The PDK used here is ASAP7 with modified .lib files: the timing, capacitance and power values were changed, while the .lef, .gds and wire RC files are unchanged. All results below are for the modified .lib, and differ from what the original PDK gives.

===== src/rtl/usb_pkg.sv =====
// Shared encodings for the bulk OUT endpoint: handshake PID types and
// controller state encoding.
package usb_pkg;

    localparam logic [1:0] HSK_ACK   = 2'b00;
    localparam logic [1:0] HSK_NAK   = 2'b01;
    localparam logic [1:0] HSK_NYET  = 2'b10;
    localparam logic [1:0] HSK_STALL = 2'b11;

    typedef enum logic [1:0] {
        IDLE,
        RX_ACCEPT,
        RX_DISCARD,
        HSK
    } state_t;

endpackage


===== src/rtl/bulk_out_flow_ctrl.sv =====
// Bulk OUT endpoint transaction controller: token handshake decision, DATA
// toggle tracking and gating of the byte stream into the OUT FIFO.
// Optional: define BULK_OUT_NYET_EN to answer NYET on accepts when space is low.
module bulk_out_flow_ctrl
    import usb_pkg::*;
#(
    parameter int unsigned MAX_PKT    = 512,
    parameter int unsigned FIFO_DEPTH = 2048,
    parameter int unsigned LEVEL_BITS = 12
) (
    input  logic                  bulk_ep_out_clock,
    input  logic                  reset_n,
    input  logic                  tok_out_i,
    input  logic                  tok_ping_i,
    input  logic                  pid_toggle_i,
    input  logic                  pkt_abort_i,
    input  logic                  halt_i,
    input  logic                  clear_halt_i,
    input  logic [LEVEL_BITS-1:0] level_i,
    input  logic                  s_tvalid_i,
    output logic                  s_tready_o,
    input  logic                  s_tlast_i,
    input  logic [7:0]            s_tdata_i,
    input  logic                  crc_err_i,
    output logic                  m_tvalid_o,
    input  logic                  m_tready_i,
    output logic                  m_tlast_o,
    output logic [7:0]            m_tdata_o,
    output logic                  m_tuser_o,
    output logic                  hsk_valid_o,
    output logic [1:0]            hsk_type_o,
    input  logic                  hsk_ready_i,
    output logic                  toggle_o,
    output logic                  overflow_o
);

    localparam logic [LEVEL_BITS:0] DEPTH_W = (LEVEL_BITS+1)'(FIFO_DEPTH);
    localparam logic [LEVEL_BITS:0] MAX_W   = (LEVEL_BITS+1)'(MAX_PKT);

    state_t          state_q, state_d;
    logic            toggle_q, toggle_d;
    logic            dup_q, dup_d;
    logic            first_q, first_d;
    logic            fwd_q, fwd_d;
    logic            abort_q, abort_d;
    logic            overflow_q, overflow_d;
    logic [1:0]      pend_q, pend_d;
    logic [1:0]      hsk_type_q, hsk_type_d;
    logic [LEVEL_BITS:0] free;
    logic            dup_now;
    logic [1:0]      accept_type;

    assign free = DEPTH_W - {1'b0, level_i};

    // Duplicate status must be known on the first beat itself (a ZLP is first and last).
    assign dup_now = first_q ? (pid_toggle_i != toggle_q) : dup_q;

`ifdef BULK_OUT_NYET_EN
    localparam logic [LEVEL_BITS:0] MAX2_W = (LEVEL_BITS+1)'(2 * MAX_PKT);
    logic nyet_q, nyet_d;

    assign accept_type = nyet_q ? HSK_NYET : HSK_ACK;

    always_ff @(posedge bulk_ep_out_clock) begin
        if (!reset_n) nyet_q <= 1'b0;
        else          nyet_q <= nyet_d;
    end

    always_comb begin
        nyet_d = nyet_q;
        if (state_q == IDLE && tok_out_i) nyet_d = (free < MAX2_W);
    end
`else
    assign accept_type = HSK_ACK;
`endif

    always_ff @(posedge bulk_ep_out_clock) begin
        if (!reset_n) begin
            state_q    <= IDLE;
            toggle_q   <= 1'b0;
            dup_q      <= 1'b0;
            first_q    <= 1'b0;
            fwd_q      <= 1'b0;
            abort_q    <= 1'b0;
            overflow_q <= 1'b0;
            pend_q     <= '0;
            hsk_type_q <= '0;
        end else begin
            state_q    <= state_d;
            toggle_q   <= toggle_d;
            dup_q      <= dup_d;
            first_q    <= first_d;
            fwd_q      <= fwd_d;
            abort_q    <= abort_d;
            overflow_q <= overflow_d;
            pend_q     <= pend_d;
            hsk_type_q <= hsk_type_d;
        end
    end

    always_comb begin
        state_d     = state_q;
        toggle_d    = toggle_q;
        dup_d       = dup_q;
        first_d     = first_q;
        fwd_d       = fwd_q;
        abort_d     = abort_q;
        overflow_d  = overflow_q;
        pend_d      = pend_q;
        hsk_type_d  = hsk_type_q;
        s_tready_o  = 1'b0;
        m_tvalid_o  = 1'b0;
        m_tlast_o   = 1'b0;
        m_tdata_o   = '0;
        m_tuser_o   = 1'b0;
        hsk_valid_o = 1'b0;
        hsk_type_o  = '0;

        case (state_q)
            IDLE: begin
                if (tok_out_i) begin
                    first_d = 1'b1;
                    fwd_d   = 1'b0;
                    abort_d = 1'b0;
                    if (halt_i) begin
                        pend_d  = HSK_STALL;
                        state_d = RX_DISCARD;
                    end else if (free >= MAX_W) begin
                        state_d = RX_ACCEPT;
                    end else begin
                        pend_d  = HSK_NAK;
                        state_d = RX_DISCARD;
                    end
                end else if (tok_ping_i) begin
                    hsk_type_d = halt_i ? HSK_STALL : ((free >= MAX_W) ? HSK_ACK : HSK_NAK);
                    state_d    = HSK;
                end
            end

            RX_ACCEPT: begin
                if (pkt_abort_i || abort_q) begin
                    // Close a partially forwarded frame with a bad-flagged terminator beat.
                    if (fwd_q) begin
                        m_tvalid_o = 1'b1;
                        m_tlast_o  = 1'b1;
                        m_tuser_o  = 1'b1;
                        if (m_tready_i) state_d = IDLE;
                        else            abort_d = 1'b1;
                    end else begin
                        state_d = IDLE;
                    end
                end else begin
                    m_tvalid_o = s_tvalid_i;
                    s_tready_o = m_tready_i;
                    m_tdata_o  = s_tdata_i;
                    m_tlast_o  = s_tlast_i;
                    m_tuser_o  = s_tlast_i & (dup_now | crc_err_i);
                    if (s_tvalid_i && !m_tready_i) overflow_d = 1'b1;
                    if (s_tvalid_i && m_tready_i) begin
                        first_d = 1'b0;
                        fwd_d   = 1'b1;
                        dup_d   = dup_now;
                        if (s_tlast_i) begin
                            if (crc_err_i) begin
                                state_d = IDLE;
                            end else begin
                                state_d    = HSK;
                                hsk_type_d = accept_type;
                                if (!dup_now) toggle_d = ~toggle_q;
                            end
                        end
                    end
                end
            end

            RX_DISCARD: begin
                s_tready_o = 1'b1;
                if (pkt_abort_i) begin
                    state_d = IDLE;
                end else if (s_tvalid_i && s_tlast_i) begin
                    if (crc_err_i) begin
                        state_d = IDLE;
                    end else begin
                        state_d    = HSK;
                        hsk_type_d = pend_q;
                    end
                end
            end

            HSK: begin
                hsk_valid_o = 1'b1;
                hsk_type_o  = hsk_type_q;
                if (hsk_ready_i) state_d = IDLE;
            end

            default: state_d = IDLE;
        endcase

        if (clear_halt_i) toggle_d = 1'b0;
    end

    assign toggle_o   = toggle_q;
    assign overflow_o = overflow_q;

endmodule


===== config.mk =====
export PLATFORM = asap7
export DESIGN_NAME = bulk_out_flow_ctrl
export DESIGN_NICKNAME = d
export VERILOG_FILES = /design/src/rtl/usb_pkg.sv /design/src/rtl/bulk_out_flow_ctrl.sv
export SDC_FILE = /design/constraint.sdc
export NUM_CORES = 1
export LEC_CHECK = 0
export BUFFER_PORTS_ARGS = -buffer_cell BUFx4_ASAP7_75t_R
export CAP_MARGIN = 20
export CORE_UTILIZATION = 49
export CORNER = TC
export CTS_CLUSTER_DIAMETER = 5
export DETAILED_ROUTE_END_ITERATION = 10
export PLACE_DENSITY = 0.89
export SLEW_MARGIN = 20
export SYNTH_ARGS = -nofsm -noshare
export SYNTH_HDL_FRONTEND = slang
export SYNTH_SLANG_ARGS = --single-unit
export TC_NLDM_LIB_FILES = /design/modified/asap7sc7p5t_AO_RVT_TT_nldm_211120.lib /design/modified/asap7sc7p5t_INVBUF_RVT_TT_nldm_220122.lib /design/modified/asap7sc7p5t_OA_RVT_TT_nldm_211120.lib /design/modified/asap7sc7p5t_SIMPLE_RVT_TT_nldm_211120.lib /design/modified/asap7sc7p5t_SEQ_RVT_TT_nldm_220123.lib

===== constraint.sdc =====
# times in ps, capacitances in fF
create_clock -name bulk_ep_out_clock -period 250 [get_ports bulk_ep_out_clock]
set_input_delay 50 -clock bulk_ep_out_clock [delete_from_list [all_inputs] [get_ports bulk_ep_out_clock]]
set_output_delay 50 -clock bulk_ep_out_clock [all_outputs]
set_load 2 [all_outputs]

===== asap7_excerpts/config.mk =====
# Some lines of asap7/config.mk
# The design's config.mk overrides what is set with ?=.
export DONT_USE_CELLS          = *x1p*_ASAP7* *xp*_ASAP7*
export DONT_USE_CELLS          += SDF* ICG*
export PLACE_DENSITY ?= 0.60
export MIN_ROUTING_LAYER       ?= M2
export MIN_CLK_ROUTING_LAYER   ?= M4
export MAX_ROUTING_LAYER       ?= M7

===== asap7_excerpts/tech.lef =====
# Some lines of asap7/lef/asap7_tech_1x_201209.lef
LAYER M2
  TYPE ROUTING ;
  DIRECTION HORIZONTAL ;
  WIDTH 0.018 ;
  PITCH 0.045 0.036 ;
END M2
LAYER M3
  TYPE ROUTING ;
  DIRECTION VERTICAL ;
  PITCH 0.036 ;
  WIDTH 0.018 ;
END M3
LAYER M4
  TYPE ROUTING ;
  DIRECTION HORIZONTAL ;
  PITCH 0.048 ;
  WIDTH 0.024 ;
END M4
LAYER M5
  TYPE ROUTING ;
  DIRECTION VERTICAL ;
  PITCH 0.048 ;
  WIDTH 0.024 ;
END M5
LAYER M6
  TYPE ROUTING ;
  DIRECTION HORIZONTAL ;
  PITCH 0.064 ;
  WIDTH 0.032 ;
END M6
LAYER M7
  TYPE ROUTING ;
  DIRECTION VERTICAL ;
  PITCH 0.064 ;
  WIDTH 0.032 ;
  TYPE ROUTING ;
  DIRECTION VERTICAL ;
END M7
# Some lines of asap7/lef/asap7sc7p5t_28_R_1x_220121a.lef
SITE asap7sc7p5t
  CLASS CORE ;
  SIZE 0.054 BY 0.270 ;
END asap7sc7p5t

===== asap7_excerpts/setRC.tcl =====
# Some lines of asap7/setRC.tcl
# Resistance in kohm and capacitance in fF, per um of wire. Final timing uses extracted values instead.
set_layer_rc -layer M2 -resistance 4.62311E-02 -capacitance 1.84542E-01
set_layer_rc -layer M3 -resistance 3.63251E-02 -capacitance 1.53955E-01
set_layer_rc -layer M4 -resistance 2.03083E-02 -capacitance 1.89434E-01
set_layer_rc -layer M5 -resistance 1.93005E-02 -capacitance 1.71593E-01
set_layer_rc -layer M6 -resistance 1.18619E-02 -capacitance 1.76146E-01
set_layer_rc -layer M7 -resistance 1.25311E-02 -capacitance 1.47030E-01
set_wire_rc -signal -resistance 3.23151E-02 -capacitance 1.73323E-01
set_wire_rc -clock -resistance 5.13971E-02 -capacitance 1.44549E-01

===== asap7_excerpts/modified/cells.lib =====
/* modified .lib: these are not the original PDK's values */
/* Excerpt of the modified library that the flow read. Cells: for some kinds of gate, the type with
   the most total area after synthesis of the first run. Some cells of the worst setup path after
   synthesis of the first run are included. Delay tables are given for some arcs of that path, cut
   to the rows and columns near its slews and loads. Where several tables fit an arc's edges, the
   slowest sets its delay; tables that set no delay on this path are left out. Further tables are
   examples, with their first few index points only. All files have the units and conditions of the
   first. Other cells, attributes and tables are omitted. */
/* /design/modified/asap7sc7p5t_AO_RVT_TT_nldm_211120.lib (modified) */
library (asap7sc7p5t_AO_RVT_TT_nldm_211120) {
  delay_model : table_lookup;
  capacitive_load_unit (1,ff);
  leakage_power_unit : "1pW";
  time_unit : "1ps";
  voltage_unit : "1V";
  input_threshold_pct_fall : 50;
  input_threshold_pct_rise : 50;
  nom_voltage : 0.7;
  output_threshold_pct_fall : 50;
  output_threshold_pct_rise : 50;
  slew_lower_threshold_pct_fall : 10;
  slew_lower_threshold_pct_rise : 10;
  slew_upper_threshold_pct_fall : 90;
  slew_upper_threshold_pct_rise : 90;
  lu_table_template (delay_template_7x7_x1) {
    variable_1 : input_net_transition;
    variable_2 : total_output_net_capacitance;
  }
  cell (AO21x1_ASAP7_75t_R) {
    area : 0.08748;
    leakage_power () {
      value : 215.973;
    }
    pin (Y) {
      direction : output;
      function : "(A1 * A2) + (B)";
      timing () {
        related_pin : "A1";
        timing_sense : positive_unate;
        timing_type : combinational;
        cell_rise (delay_template_7x7_x1) {
          index_1 ("5, 10, 20");
          index_2 ("0.72, 1.44, 2.88");
          values ( \
            "16.1554, 19.3262, 25.0881", \
            "17.2288, 20.3982, 26.1547", \
            "19.2007, 22.3734, 28.1416" \
          );
        }
      }
    }
    pin (A1) {
      direction : input;
      capacitance : 0.600507;
      rise_capacitance : 0.600507;
      fall_capacitance : 0.591277;
    }
    pin (A2) {
      direction : input;
      capacitance : 0.615622;
      rise_capacitance : 0.615622;
      fall_capacitance : 0.615179;
    }
    pin (B) {
      direction : input;
      capacitance : 0.616396;
      rise_capacitance : 0.609671;
      fall_capacitance : 0.616396;
    }
  }
}
/* /design/modified/asap7sc7p5t_INVBUF_RVT_TT_nldm_220122.lib (modified) */
library (asap7sc7p5t_INVBUF_RVT_TT_nldm_211120) {
  lu_table_template (delay_template_7x7_x1) {
    variable_1 : input_net_transition;
    variable_2 : total_output_net_capacitance;
  }
  cell (BUFx2_ASAP7_75t_R) {
    area : 0.0729;
    leakage_power () {
      value : 169.168;
    }
    pin (Y) {
      direction : output;
      function : "A";
      timing () {
        related_pin : "A";
        timing_sense : positive_unate;
        timing_type : combinational;
        cell_fall (delay_template_7x7_x1) {
          index_1 ("5, 10, 20, 40");
          index_2 ("1.44, 2.88, 5.76");
          values ( \
            "18.469, 21.5177, 26.7805", \
            "20.1543, 23.2247, 28.4881", \
            "23.8343, 26.8191, 32.0155", \
            "30.2713, 33.4216, 38.7057" \
          );
        }
      }
    }
    pin (A) {
      direction : input;
      capacitance : 0.395366;
      rise_capacitance : 0.395366;
      fall_capacitance : 0.39533;
    }
  }
  cell (INVx1_ASAP7_75t_R) {
    area : 0.04374;
    leakage_power () {
      value : 73.6687;
    }
    pin (Y) {
      direction : output;
      function : "!A";
      timing () {
        related_pin : "A";
        timing_sense : negative_unate;
        timing_type : combinational;
        cell_rise (delay_template_7x7_x1) {
          index_1 ("5, 10");
          index_2 ("0.72, 1.44, 2.88");
          values ( \
            "8.77208, 12.4984, 19.7809", \
            "11.0482, 14.7522, 21.9874" \
          );
        }
      }
    }
    pin (A) {
      direction : input;
      capacitance : 0.557935;
      rise_capacitance : 0.557935;
      fall_capacitance : 0.557682;
    }
  }
}
/* /design/modified/asap7sc7p5t_OA_RVT_TT_nldm_211120.lib (modified) */
library (asap7sc7p5t_OA_RVT_TT_nldm_211120) {
  lu_table_template (delay_template_7x7_x1) {
    variable_1 : input_net_transition;
    variable_2 : total_output_net_capacitance;
  }
  cell (OA21x2_ASAP7_75t_R) {
    area : 0.10206;
    leakage_power () {
      value : 211.608;
    }
    pin (Y) {
      direction : output;
      function : "(A1 * B) + (A2 * B)";
      timing () {
        related_pin : "B";
        timing_sense : positive_unate;
        timing_type : combinational;
        when : "(A1 * !A2)";
        cell_fall (delay_template_7x7_x1) {
          index_1 ("10, 20, 40");
          index_2 ("1.44, 2.88");
          values ( \
            "14.2197, 16.4882", \
            "16.9537, 19.2222", \
            "21.5798, 23.9346" \
          );
        }
      }
    }
    pin (A1) {
      direction : input;
      capacitance : 0.488122;
      rise_capacitance : 0.481488;
      fall_capacitance : 0.488122;
    }
    pin (A2) {
      direction : input;
      capacitance : 0.514704;
      rise_capacitance : 0.513853;
      fall_capacitance : 0.514704;
    }
    pin (B) {
      direction : input;
      capacitance : 0.503936;
      rise_capacitance : 0.503936;
      fall_capacitance : 0.497298;
    }
  }
}
/* /design/modified/asap7sc7p5t_SIMPLE_RVT_TT_nldm_211120.lib (modified) */
library (asap7sc7p5t_SIMPLE_RVT_TT_nldm_211120) {
  lu_table_template (delay_template_7x7_x1) {
    variable_1 : input_net_transition;
    variable_2 : total_output_net_capacitance;
  }
  power_lut_template (power_template_7x7_x1) {
    variable_1 : input_transition_time;
    variable_2 : total_output_net_capacitance;
  }
  cell (AND2x2_ASAP7_75t_R) {
    area : 0.08748;
    leakage_power () {
      value : 289.087;
    }
    pin (Y) {
      direction : output;
      function : "(A * B)";
      timing () {
        related_pin : "A";
        timing_sense : positive_unate;
        timing_type : combinational;
        cell_fall (delay_template_7x7_x1) {
          index_1 ("5, 10, 20, 40");
          index_2 ("1.44, 2.88");
          values ( \
            "23.3905, 27.055", \
            "25.4183, 29.1958", \
            "29.7409, 33.3819", \
            "37.5104, 41.2562" \
          );
        }
      }
      internal_power () {
        related_pin : "B";
        rise_power (power_template_7x7_x1) {
          index_1 ("5, 10");
          index_2 ("1.44, 2.88");
          values ( \
            "0.276653, 0.289178", \
            "0.27131, 0.283697" \
          );
        }
      }
    }
    pin (A) {
      direction : input;
      capacitance : 0.410827;
      rise_capacitance : 0.410827;
      fall_capacitance : 0.399588;
    }
    pin (B) {
      direction : input;
      capacitance : 0.447374;
      rise_capacitance : 0.447121;
      fall_capacitance : 0.447374;
    }
  }
  cell (NAND2x1_ASAP7_75t_R) {
    area : 0.08748;
    leakage_power () {
      value : 126.817;
    }
    pin (Y) {
      direction : output;
      function : "(!A) + (!B)";
      timing () {
        related_pin : "A";
        timing_sense : negative_unate;
        timing_type : combinational;
        cell_rise (delay_template_7x7_x1) {
          index_1 ("5, 10");
          index_2 ("0.72, 1.44, 2.88");
          values ( \
            "8.92431, 11.4735, 16.4456", \
            "10.3995, 13.0324, 17.9879" \
          );
        }
      }
      internal_power () {
        related_pin : "B";
        rise_power (power_template_7x7_x1) {
          index_1 ("5, 10");
          index_2 ("0.72, 1.44, 2.88");
          values ( \
            "0.335438, 0.348782, 0.359589", \
            "0.322242, 0.332696, 0.344789" \
          );
        }
      }
    }
    pin (A) {
      direction : input;
      capacitance : 0.821852;
      rise_capacitance : 0.821852;
      fall_capacitance : 0.791796;
    }
    pin (B) {
      direction : input;
      capacitance : 0.821975;
      rise_capacitance : 0.82074;
      fall_capacitance : 0.821975;
    }
  }
  cell (NOR2x1_ASAP7_75t_R) {
    area : 0.08748;
    leakage_power () {
      value : 85.3453;
    }
    pin (Y) {
      direction : output;
      function : "(!A * !B)";
      timing () {
        related_pin : "A";
        timing_sense : negative_unate;
        timing_type : combinational;
        cell_rise (delay_template_7x7_x1) {
          index_1 ("5, 10");
          index_2 ("0.72, 1.44, 2.88");
          values ( \
            "9.59102, 12.4904, 18.2021", \
            "11.1448, 14.0671, 19.8085" \
          );
        }
      }
    }
    pin (A) {
      direction : input;
      capacitance : 0.921251;
      rise_capacitance : 0.886644;
      fall_capacitance : 0.921251;
    }
    pin (B) {
      direction : input;
      capacitance : 0.935806;
      rise_capacitance : 0.935806;
      fall_capacitance : 0.933533;
    }
  }
  cell (OR3x1_ASAP7_75t_R) {
    area : 0.08748;
    leakage_power () {
      value : 97.7986;
    }
    pin (Y) {
      direction : output;
      function : "(A) + (B) + (C)";
      timing () {
        related_pin : "A";
        timing_sense : positive_unate;
        timing_type : combinational;
        cell_rise (delay_template_7x7_x1) {
          index_1 ("5, 10");
          index_2 ("0.72, 1.44, 2.88");
          values ( \
            "14.9013, 18.3288, 24.8424", \
            "16.778, 20.1991, 26.723" \
          );
        }
      }
    }
    pin (A) {
      direction : input;
      capacitance : 0.526443;
      rise_capacitance : 0.526443;
      fall_capacitance : 0.524577;
    }
    pin (B) {
      direction : input;
      capacitance : 0.492225;
      rise_capacitance : 0.482151;
      fall_capacitance : 0.492225;
    }
    pin (C) {
      direction : input;
      capacitance : 0.49248;
      rise_capacitance : 0.481466;
      fall_capacitance : 0.49248;
    }
  }
  cell (XNOR2x1_ASAP7_75t_R) {
    area : 0.17496;
    leakage_power () {
      value : 325.287;
    }
    pin (Y) {
      direction : output;
      function : "(A * B) + (!A * !B)";
      timing () {
        related_pin : "A";
        timing_sense : positive_unate;
        timing_type : combinational;
        when : "B";
        cell_rise (delay_template_7x7_x1) {
          index_1 ("5, 10");
          index_2 ("0.72, 1.44");
          values ( \
            "15.0576, 16.7551", \
            "16.179, 17.8019" \
          );
        }
      }
    }
    pin (A) {
      direction : input;
      capacitance : 1.15487;
      rise_capacitance : 1.12963;
      fall_capacitance : 1.15487;
    }
    pin (B) {
      direction : input;
      capacitance : 1.15243;
      rise_capacitance : 1.14413;
      fall_capacitance : 1.15243;
    }
  }
}
/* /design/modified/asap7sc7p5t_SEQ_RVT_TT_nldm_220123.lib (modified) */
library (asap7sc7p5t_SEQ_RVT_TT_nldm_220123) {
  lu_table_template (delay_template_7x7) {
    variable_1 : input_net_transition;
    variable_2 : total_output_net_capacitance;
  }
  power_lut_template (passive_power_template_7x1) {
    variable_1 : input_transition_time;
  }
  cell (DFFHQNx1_ASAP7_75t_R) {
    area : 0.2916;
    leakage_power () {
      value : 222.845;
    }
    pin (QN) {
      direction : output;
      function : "IQN";
      timing () {
        related_pin : "CLK";
        timing_sense : non_unate;
        timing_type : rising_edge;
        cell_fall (delay_template_7x7) {
          index_1 ("5, 10");
          index_2 ("1.44, 2.88");
          values ( \
            "37.9718, 44.2087", \
            "39.2749, 45.5123" \
          );
        }
      }
    }
    pin (CLK) {
      direction : input;
      capacitance : 0.498473;
      rise_capacitance : 0.49819;
      fall_capacitance : 0.498473;
      internal_power () {
        when : "(!D * !QN)";
        fall_power (passive_power_template_7x1) {
          index_1 ("5, 10");
          values ( \
            "0.671389, 0.667374" \
          );
        }
      }
    }
    pin (D) {
      direction : input;
      capacitance : 0.586763;
      rise_capacitance : 0.586763;
      fall_capacitance : 0.583491;
    }
    ff (IQN,IQNN) {
      clocked_on : "CLK";
      next_state : "!D";
    }
  }
}

Results with the modified .lib:
### Use of the excerpt's cells after synthesis of the first run

Cells by type
* DFFHQNx1: number 12, area 3.499 µm²
* AND2x2: number 13, area 1.137 µm²
* NAND2x1: number 12, area 1.050 µm²
* OA21x2: number 9, area 0.919 µm²
* INVx1: number 16, area 0.700 µm²
* AO21x1: number 7, area 0.612 µm²
* BUFx2: number 7, area 0.510 µm²
* OR3x1: number 5, area 0.437 µm²
* NOR2x1: number 2, area 0.175 µm²
* XNOR2x1: number 1, area 0.175 µm²
* other types (19): number 50, area 5.672 µm²
* total: number 134, area 14.886 µm²

### Slew, load and delay along the worst setup path after synthesis of the first run

OpenSTA, ideal clock, no wires.

* kind: flip-flop to output port
* clock arrival at the launching flip-flop: 0.0 ps

Arcs
* DFFHQNx1: pins CLK to QN, edges rise to fall, input transition 0.0 ps, fanout 4, load 2.47 fF, cell delay 41.1 ps
* BUFx2: pins A to Y, edges fall to fall, input transition 24.1 ps, fanout 10, load 5.69 fF, cell delay 33.3 ps
* AND2x2: pins A to Y, edges fall to fall, input transition 23.6 ps, fanout 3, load 1.44 fF, cell delay 31.1 ps
* OA21x2: pins B to Y, edges fall to fall, input transition 12.0 ps, fanout 1, load 0.40 fF, cell delay 13.1 ps
* BUFx2: pins A to Y, edges fall to fall, input transition 6.1 ps, fanout 2, load 2.40 fF, cell delay 20.9 ps
* AND2x2: pins A to Y, edges fall to fall, input transition 12.8 ps, fanout 1, load 2.00 fF, cell delay 28.1 ps

* data arrival time: 167.6 ps
* required time: 200.0 ps
* path slack: 32.4 ps

Results with the modified .lib:
==> results.txt, run 1 <==
The post-route worst setup slack is -5.02 ps. The share of final-layout standard cells stronger than drive strength 1 is 0.585. The routability congestion estimate came out at 0.482. In this run the worst path has a maximum fanout of 3.

The analysis attributes to cell leakage a power of 34.8 nW. The area of the core came out at 29.5 um^2. The synthesized area divided by synthesized cell count is 0.111 um^2. The number of nets in the final layout is 239. In the routed layout, each cell is associated on average with a via count of 6.43. The count of final max-slew check failures came out at 0.

Entering global routing, the biggest net connects 13 pins. The net count after synthesis came out at 167. 50 I/O pins were placed. Compared with the post-synthesis result, the final layout area differs by 60.2%.

The number of register bits inferred by synthesis is 12. After the first detailed-routing iteration, the DRC count stood at 37. TritonCTS built the clock tree. The wire length of the first global-routing pass is 702 um.

The buffer depth of the longest clock path is 2. The clock sink count came out at 12. The share of the yosys chip area belonging to registers came out at 0.235. The routed layout has 1,576 vias. Data on the critical path arrives at its endpoint at 205 ps. Setup repair after global routing could not meet its margin everywhere. The run finished, with violations left. The worst-skew pair later-pin latency came out at 41 ps. STA classifies the critical path startpoint as a flop. For this run, the top clock speed supported by timing is 3920 MHz.

The number of setup violations in the final report is 7. Max-cap violations in this run came to 0. The floorplan step set the die width to 7.51 um. The critical path data required time came out at 200 ps. The CTS H-tree depth is 1. The number of I/O port buffers came out at 49. The initial utilization of the core area, before any placement, comes to 0.505.

The floorplan step defined a die boundary enclosing 56.4 um^2. The worst pin sits at a relative slew slack of 0.843. The number of search-and-repair iterations in the first detailed-routing pass is 4. The slew at the pin with the worst max-slew slack is 50.1 ps. The checks that failed: negative setup slack. The routed design has 475 um of wire. The count of unresolved DRC violations after routing came out at 0. Internal power comes to 306 uW. The detailed-routing wirelength on M2 is 153 um. The number of antenna diodes in the final layout is 0. The overflow left after global routing came out at 0. The total design power came out at 459 uW. The type of the most critical hold path is in2reg. Power spread over the standard cell area amounts to 19,300 nW/um^2. In the finished design, the share of the clock period the worst path needs comes to 1.02. The M3 wirelength from detailed routing came out at 243 um.

The total CTS buffers is 3. The netlist uses 29 different library cells. The register clock-pin slew on the reported worst setup and hold paths came out at 24 ps. The gate count of the mapped netlist is 134. Once detailed placement completed, the half-perimeter wirelength came to 322 um. Summed over all nets, the switching power comes to 153 uW.

The placement row count is 20. The final core area utilization is 0.810. The switching share of power is 0.333.

For the final database, setup skew stands at 2.48 ps. Of the total power, registers draw 0.234. The maximum resistive drop on vdd came out at 14,600 uV. Dividing the detail-routed wire length by the instance count gives 1.94 um. CTS placed an instance of BUFx2_ASAP7_75t_R at the clock tree root. The worst setup path is captured at an output port.

The length of routed M4 wiring came out at 57 um. The vertical extent of the die came out at 7.51 um. The number of hold-slack violations in the final timing report is 0. The number of antenna-violating nets in the routed design came out at 0.

Of the total power, the clock network draws 0.073. The routed design could run at a clock period as short as 255 ps. The via count of the first global-routing pass is 1,458. The all-layer global routing usage is 0.0962. The count of warnings emitted by yosys is 1. The hold-fix buffer count after cts came out at 0. The critical path class is reg2out.

The synthesized netlist occupies a cell area of 14.9 um^2. The combinational cell fraction of total power came out at 0.694.
## power groups by stage
stage / Sequential (mW) / Combinational (mW) / Clock [mW]
floorplan: 0.106 / 0.192 / 0
global placement: 0.110 / 0.235 / 0
detailed placement: 0.110 / 0.239 / 0
CTS: 0.106 / 0.276 / 0.0338
global route: 0.108 / 0.327 / 0.0359
finish: 0.107 / 0.319 / 0.0334
## metal layers
layer,vias to the layer above,global-route usage,share of wire
M7,-,0,0
M6,0,0,0
M5,0,0.0400,0.044
M4,22,0.0239,0.12
M3,136,0.204,0.51
M2,815,0.197,0.32
M1,603,-,-
## worst max-delay path, stage by stage (launching register included)
cell,delay [ps]
DFFHQNx1_ASAP7_75t_R,49
INVx3_ASAP7_75t_R,18
BUFx6f_ASAP7_75t_R,19
AND2x4_ASAP7_75t_R,22
OA21x2_ASAP7_75t_R,17
AND2x2_ASAP7_75t_R,22
BUFx6f_ASAP7_75t_R,16
## registers in the layout, indices dropped and copies added (netlist names)
| signal | count |
|---|---|
| hsk_type_q | 2 |
| pend_q | 2 |
| dup_q | 1 |
| overflow_o | 1 |
| state_q | 2 |
| abort_q | 1 |
| fwd_q | 1 |
| first_q | 1 |
| toggle_o | 1 |
## synth_stat cells (all sizes together)
library cell	n	area share
AO22	1	0.0088
NAND2	12	0.071
OR2	1	0.0059
AO32	4	0.031
OAI21	3	0.024
AND3	10	0.060
OR3	5	0.029
INV	20	0.064
AOI221	2	0.027
NAND3	1	0.011
AOI21	3	0.024
OR4	4	0.027
NOR2	2	0.012
AO21	7	0.041
AND4	4	0.027
XNOR2	2	0.023
BUF	11	0.064
DFFHQN	12	0.24
AO31	2	0.031
AND2	13	0.076
OA211	6	0.047
OA21	9	0.062
## cell families (layout without fill, tap and decap cells)
family / count (synthesis) / count (layout) / synth area share
buf+inv: 31 / 101 / 0.127
compound gates: 37 / 37 / 0.296
flops: 12 / 12 / 0.235
simple gates: 52 / 53 / 0.319
xor+xnor: 2 / 2 / 0.0225
## worst paths after layout
check	start	end	slack, ps	cells after the start
worst max register to register	state_q[0]	state_q[0]	8	8
worst max-delay path	state_q[0]	m_tuser_o	-5	6
worst min-delay path	reset_n	state_q[1]	39	2
worst min register to register	pend_q[0]	pend_q[0]	44	1
## metrics by stage
| stage | setup TNS [ps] | setup slack [ps] | instance area [um^2] | hold slack (ps) | instances |
|---|---|---|---|---|---|
| final | -13.4 | -5.02 | 23.9 | 39.3 | 245 |
| after CTS | -5.55 | -2.98 | 22.7 | 39.1 | 236 |
| after detailed placement | -14.4 | -2.52 | 21.2 | 43.7 | 224 |
| after global placement | 0 | 1.03 | 21.2 | 42.8 | 224 |
| after floorplan | 0 | 32.4 | 14.9 | 39.8 | 134 |
| after global routing | -88.1 | -12.8 | 23.9 | 37.7 | 245 |
## layout by cell type (no fill, tap or decap), types with 3 or more instances in the layout
master                count
AND2x2_ASAP7_75t_R       12
AND3x1_ASAP7_75t_R        9
AND4x1_ASAP7_75t_R        4
AO21x1_ASAP7_75t_R        7
AO32x1_ASAP7_75t_R        4
AOI21x1_ASAP7_75t_R       3
BUFx2_ASAP7_75t_R         3
BUFx3_ASAP7_75t_R        24
BUFx4_ASAP7_75t_R        37
BUFx4f_ASAP7_75t_R        3
BUFx6f_ASAP7_75t_R       12
DFFHQNx1_ASAP7_75t_R     12
INVx1_ASAP7_75t_R        16
INVx2_ASAP7_75t_R         4
NAND2x1_ASAP7_75t_R      11
OA211x2_ASAP7_75t_R       6
OA21x2_ASAP7_75t_R        9
OAI21x1_ASAP7_75t_R       3
OR3x1_ASAP7_75t_R         5
OR4x1_ASAP7_75t_R         4
## final cells by class
class                   count  area [um^2]
repair buffers             77         8.24
well taps                  40         1.17
inverters                  20        0.948
multi-input cells          92         9.72
flip-flops and latches     12         3.50
clock inverters             1       0.0583
clock buffers               3        0.219
fillers                   136         5.60
## repair_timing
item | CTS | global route
resized for setup | 20 | 12
endpoints found under the setup margin | 14 | 11
setup buffers | 8 | 9
endpoints found under the hold margin | 0 | 0
cloned | 1 | 0
pin swaps | 10 | 7
(Power assumes the default switching activity.)
==> run 2: changes to the inputs <==
RECOVER_POWER = 25   (was default)
Results with the modified .lib:
==> run 2 against run 1 <==
Compared with the run above: the flow still finishes with violations (negative setup slack); fmax about the same; first-iteration DRC count rose by 41%; total power down 0.23%; via count down 1.3%; die area stayed put; global-route usage unchanged; count of clock-buffer cells in the layout unchanged; clock power about the same; worst hold slack better by 0.21 ps; utilization barely moved; critical endpoint unchanged.
==> results.txt, run 2 (synthesized netlist as in run 1, its figures left out) <==
The flop-to-flop setup slack came out at 9 ps (was 8 ps). The internal power component came out at 306 uW (about the same). The switching share of power is 0.333 (about the same).

The shortest period the worst path allows is 255 ps (about the same). Largest registers: hsk_type_q: 2 flops, pend_q: 2 flops, state_q: 2 flops (unchanged). The detailed placement HPWL is 322 um (unchanged). The total CTS buffers came to 3 (unchanged). The startpoint type of the worst setup path is a flop (unchanged).

The top layer used by detailed routing is M5 (unchanged). The via density per instance came to 6.35 (was 6.43). The worst hold slack is 39.5 ps (was 39.3 ps).

The slew at the pin with the worst max-slew slack came to 50.5 ps (was 50.1 ps). The number of max-capacitance violations reported is 0 (unchanged). The largest fanout on the critical path came out at 3 (unchanged). Leading cell types in the layout, fill and taps excluded: 37 x BUFx4_ASAP7_75t_R, 23 x BUFx3_ASAP7_75t_R, 16 x INVx1_ASAP7_75t_R (was 37 x BUFx4_ASAP7_75t_R, 24 x BUFx3_ASAP7_75t_R, 16 x INVx1_ASAP7_75t_R). The overflow left after global routing is 0 (unchanged). The all-layer global routing usage is 0.0962 (unchanged). The area of all sequential standard cells came out at 3.50 um^2 (unchanged). The worst setup path startpoint was state_q[0] (unchanged). The routed wirelength normalized by instance count came out at 1.93 um (was 1.94 um).

The overall via count from detail_route came to 1,556 (was 1,576). The count of final max-slew check failures is 0 (unchanged). The number of nets in the final layout came out at 239 (unchanged).

The clock sink count is 12 (unchanged). The placement row count is 20 (unchanged). The number of setup violations in the final report came out at 8 (was 7). The number of antenna-violating nets in the routed design is 0 (unchanged).

The buffer depth of the longest clock path came out at 2 (unchanged). The maximum resistive drop on vdd is 14,600 uV (about the same). The type of destination of the critical path is an output port (unchanged).

The CTS H-tree depth is 1 (unchanged). The worst-skew pair later-pin latency was 41 ps (about the same). The critical path capture point is m_tuser_o (unchanged).

The area of the core is 29.5 um^2 (unchanged). The area growth from synthesis to final layout came to 60.1% (was 60.2%). The count of unresolved DRC violations after routing is 0 (unchanged). The width of the chip came out at 7.51 um (unchanged).

The leakage power summed over all cells was 34.7 nW (was 34.8 nW). The post-route worst setup slack came out at -5.17 ps (was -5.02 ps). The via count of the first global-routing pass came to 1,458 (unchanged). The wire length reported by the detailed router is 473 um (was 475 um). The length of routed M4 wiring came out at 55 um (was 57 um).

The routability congestion estimate came out at 0.482 (unchanged). The TritonCTS clock tree is done (unchanged). The worst clock skew is 2.52 ps (was 2.48 ps). The portion of total power attributed to sequential cells was 0.234 (about the same). The most common library cell in the layout ignoring fill and taps is BUFx4_ASAP7_75t_R (unchanged). The type of the most critical hold path is in2reg (unchanged). The area of combinational cells with multiple inputs is 9.72 um^2 (unchanged).

Run status: finished, violations left (unchanged). The final critical-path share of the clock period is 1.02 (about the same). RSZ-0062 raised after global routing: true (unchanged). The initial standard-cell utilization of the core is 0.505 (unchanged). The total design power is 458 uW (was 459 uW). The part of the power in the clock network came out at 0.073 (about the same).

The pin count of the biggest net entering global routing came to 13 (unchanged). The share of final-layout standard cells stronger than drive strength 1 is 0.585 (unchanged). The wire length of the first global-routing pass came out at 702 um (unchanged). The M3 wirelength from detailed routing came out at 242 um (was 243 um). Cells traversed along the worst timing path: INVx3, BUFx6f, AND2x4, OA21x2, AND2x2, BUFx6f (unchanged). The worst reg-to-reg path cell count came out at 8 (unchanged). The number of design-rule violations left by the first detailed-router iteration was 52 (was 37). The switching power came to 153 uW (about the same). Failing checks: negative setup slack (unchanged). The floorplan die area is 56.4 um^2 (unchanged). The detailed-routing wirelength on M2 came out at 154 um (was 153 um). The count of fill cells added during filler insertion is 137 (was 136).

The most used cell along the critical path is BUFx6f_ASAP7_75t_R (unchanged). The number of hold-slack violations in the final timing report is 0 (unchanged). The slowest cell on the critical path is DFFHQNx1_ASAP7_75t_R (unchanged). The critical path data required time is 200 ps (about the same). The number of I/O port buffers was 49 (unchanged). The endpoint of the most critical register-to-register path is state_q[0] (unchanged). The power per cell area is 19,200 nW/um^2 (was 19,300 nW/um^2). The worst relative slew slack came out at 0.842 (was 0.843). The number of search-and-repair iterations in the first detailed-routing pass came out at 4 (unchanged).

The combinational cell fraction of total power was 0.693 (was 0.694). The critical path class is reg2out (unchanged). The arrival time at the worst endpoint is 205 ps (about the same).

The hold-fix buffer count after cts came out at 0 (unchanged). The root cell of the clock tree is BUFx2_ASAP7_75t_R (unchanged). The largest incremental delay on the critical path came out at 49 ps (about the same).

The source of the worst register-to-register timing path is state_q[0] (unchanged). The antenna diode count was 0 (unchanged). The register clock-pin slew on the reported worst setup and hold paths came out at 24 ps (about the same). The fmax came out at 3920 MHz (about the same). The boundary pin count is 50 (unchanged). The vertical extent of the die is 7.51 um (unchanged).
## run 2: how the worst min path moves through the flow
stage | startpoint | end | slack (ps) | depth (start not counted)
after floorplan | pend_q[0] | pend_q[0] | 40 | 1
final | reset_n | state_q[1] | 40 | 2
after global placement | pend_q[0] | pend_q[0] | 43 | 1
after CTS | reset_n | state_q[1] | 39 | 2
after detailed placement | pend_q[0] | pend_q[0] | 44 | 1
after global routing | reset_n | state_q[1] | 38 | 2
## run 2: cell type report
cell class / instances / share of cell area
multi-input cells: 92 / 0.408
clock buffers: 3 / 0.00917
well taps: 40 / 0.0489
flip-flops and latches: 12 / 0.147
clock inverters: 1 / 0.00245
repair buffers: 77 / 0.345
inverters: 20 / 0.0398
## run 2: power groups by stage
| stage | Clock, mW | Sequential, mW | Combinational (mW) |
|---|---|---|---|
| 6_report | 0.0335 | 0.107 | 0.318 |
| 5_1_grt | 0.0359 | 0.108 | 0.326 |
| 4_1_cts | 0.0338 | 0.106 | 0.276 |
| 3_5_place_dp | 0 | 0.110 | 0.239 |
| 3_3_place_gp | 0 | 0.110 | 0.235 |
| 2_1_floorplan | 0 | 0.106 | 0.192 |
## run 2: layer usage
layer  global-route usage  vias to the layer above
M3                  0.204                      136
M6                      0                        0
M2                  0.197                      797
M5                 0.0400                        0
M4                 0.0239                       20
M1                      -                      603
M7                      0                        -
## run 2: metrics by stage
stage          TNS [ps]  cells  setup WS (ps)  area, um^2  utilization
2_1_floorplan         0    134           32.4        14.9            -
3_3_place_gp          0    224           1.03        21.2        0.718
3_5_place_dp      -14.4    224          -2.52        21.2        0.718
4_1_cts           -5.55    236          -2.98        22.7        0.771
5_1_grt           -93.6    245          -12.8        23.8        0.809
6_report          -14.5    245          -5.17        23.8        0.809
## run 2: what timing repair did
action,CTS,global route
gates cloned,1,0
setup buffers,8,9
pin swaps,10,7
endpoints found under the setup margin,14,11
resized for setup,20,12
## run 2: critical path: cells and delay by family (launching register included)
kind                   cells  cell delay, ps
and+or+nand+nor            2              44
DFF                        1              49
buffers and inverters      3              53
AOI/OAI and AO/OA          1              17
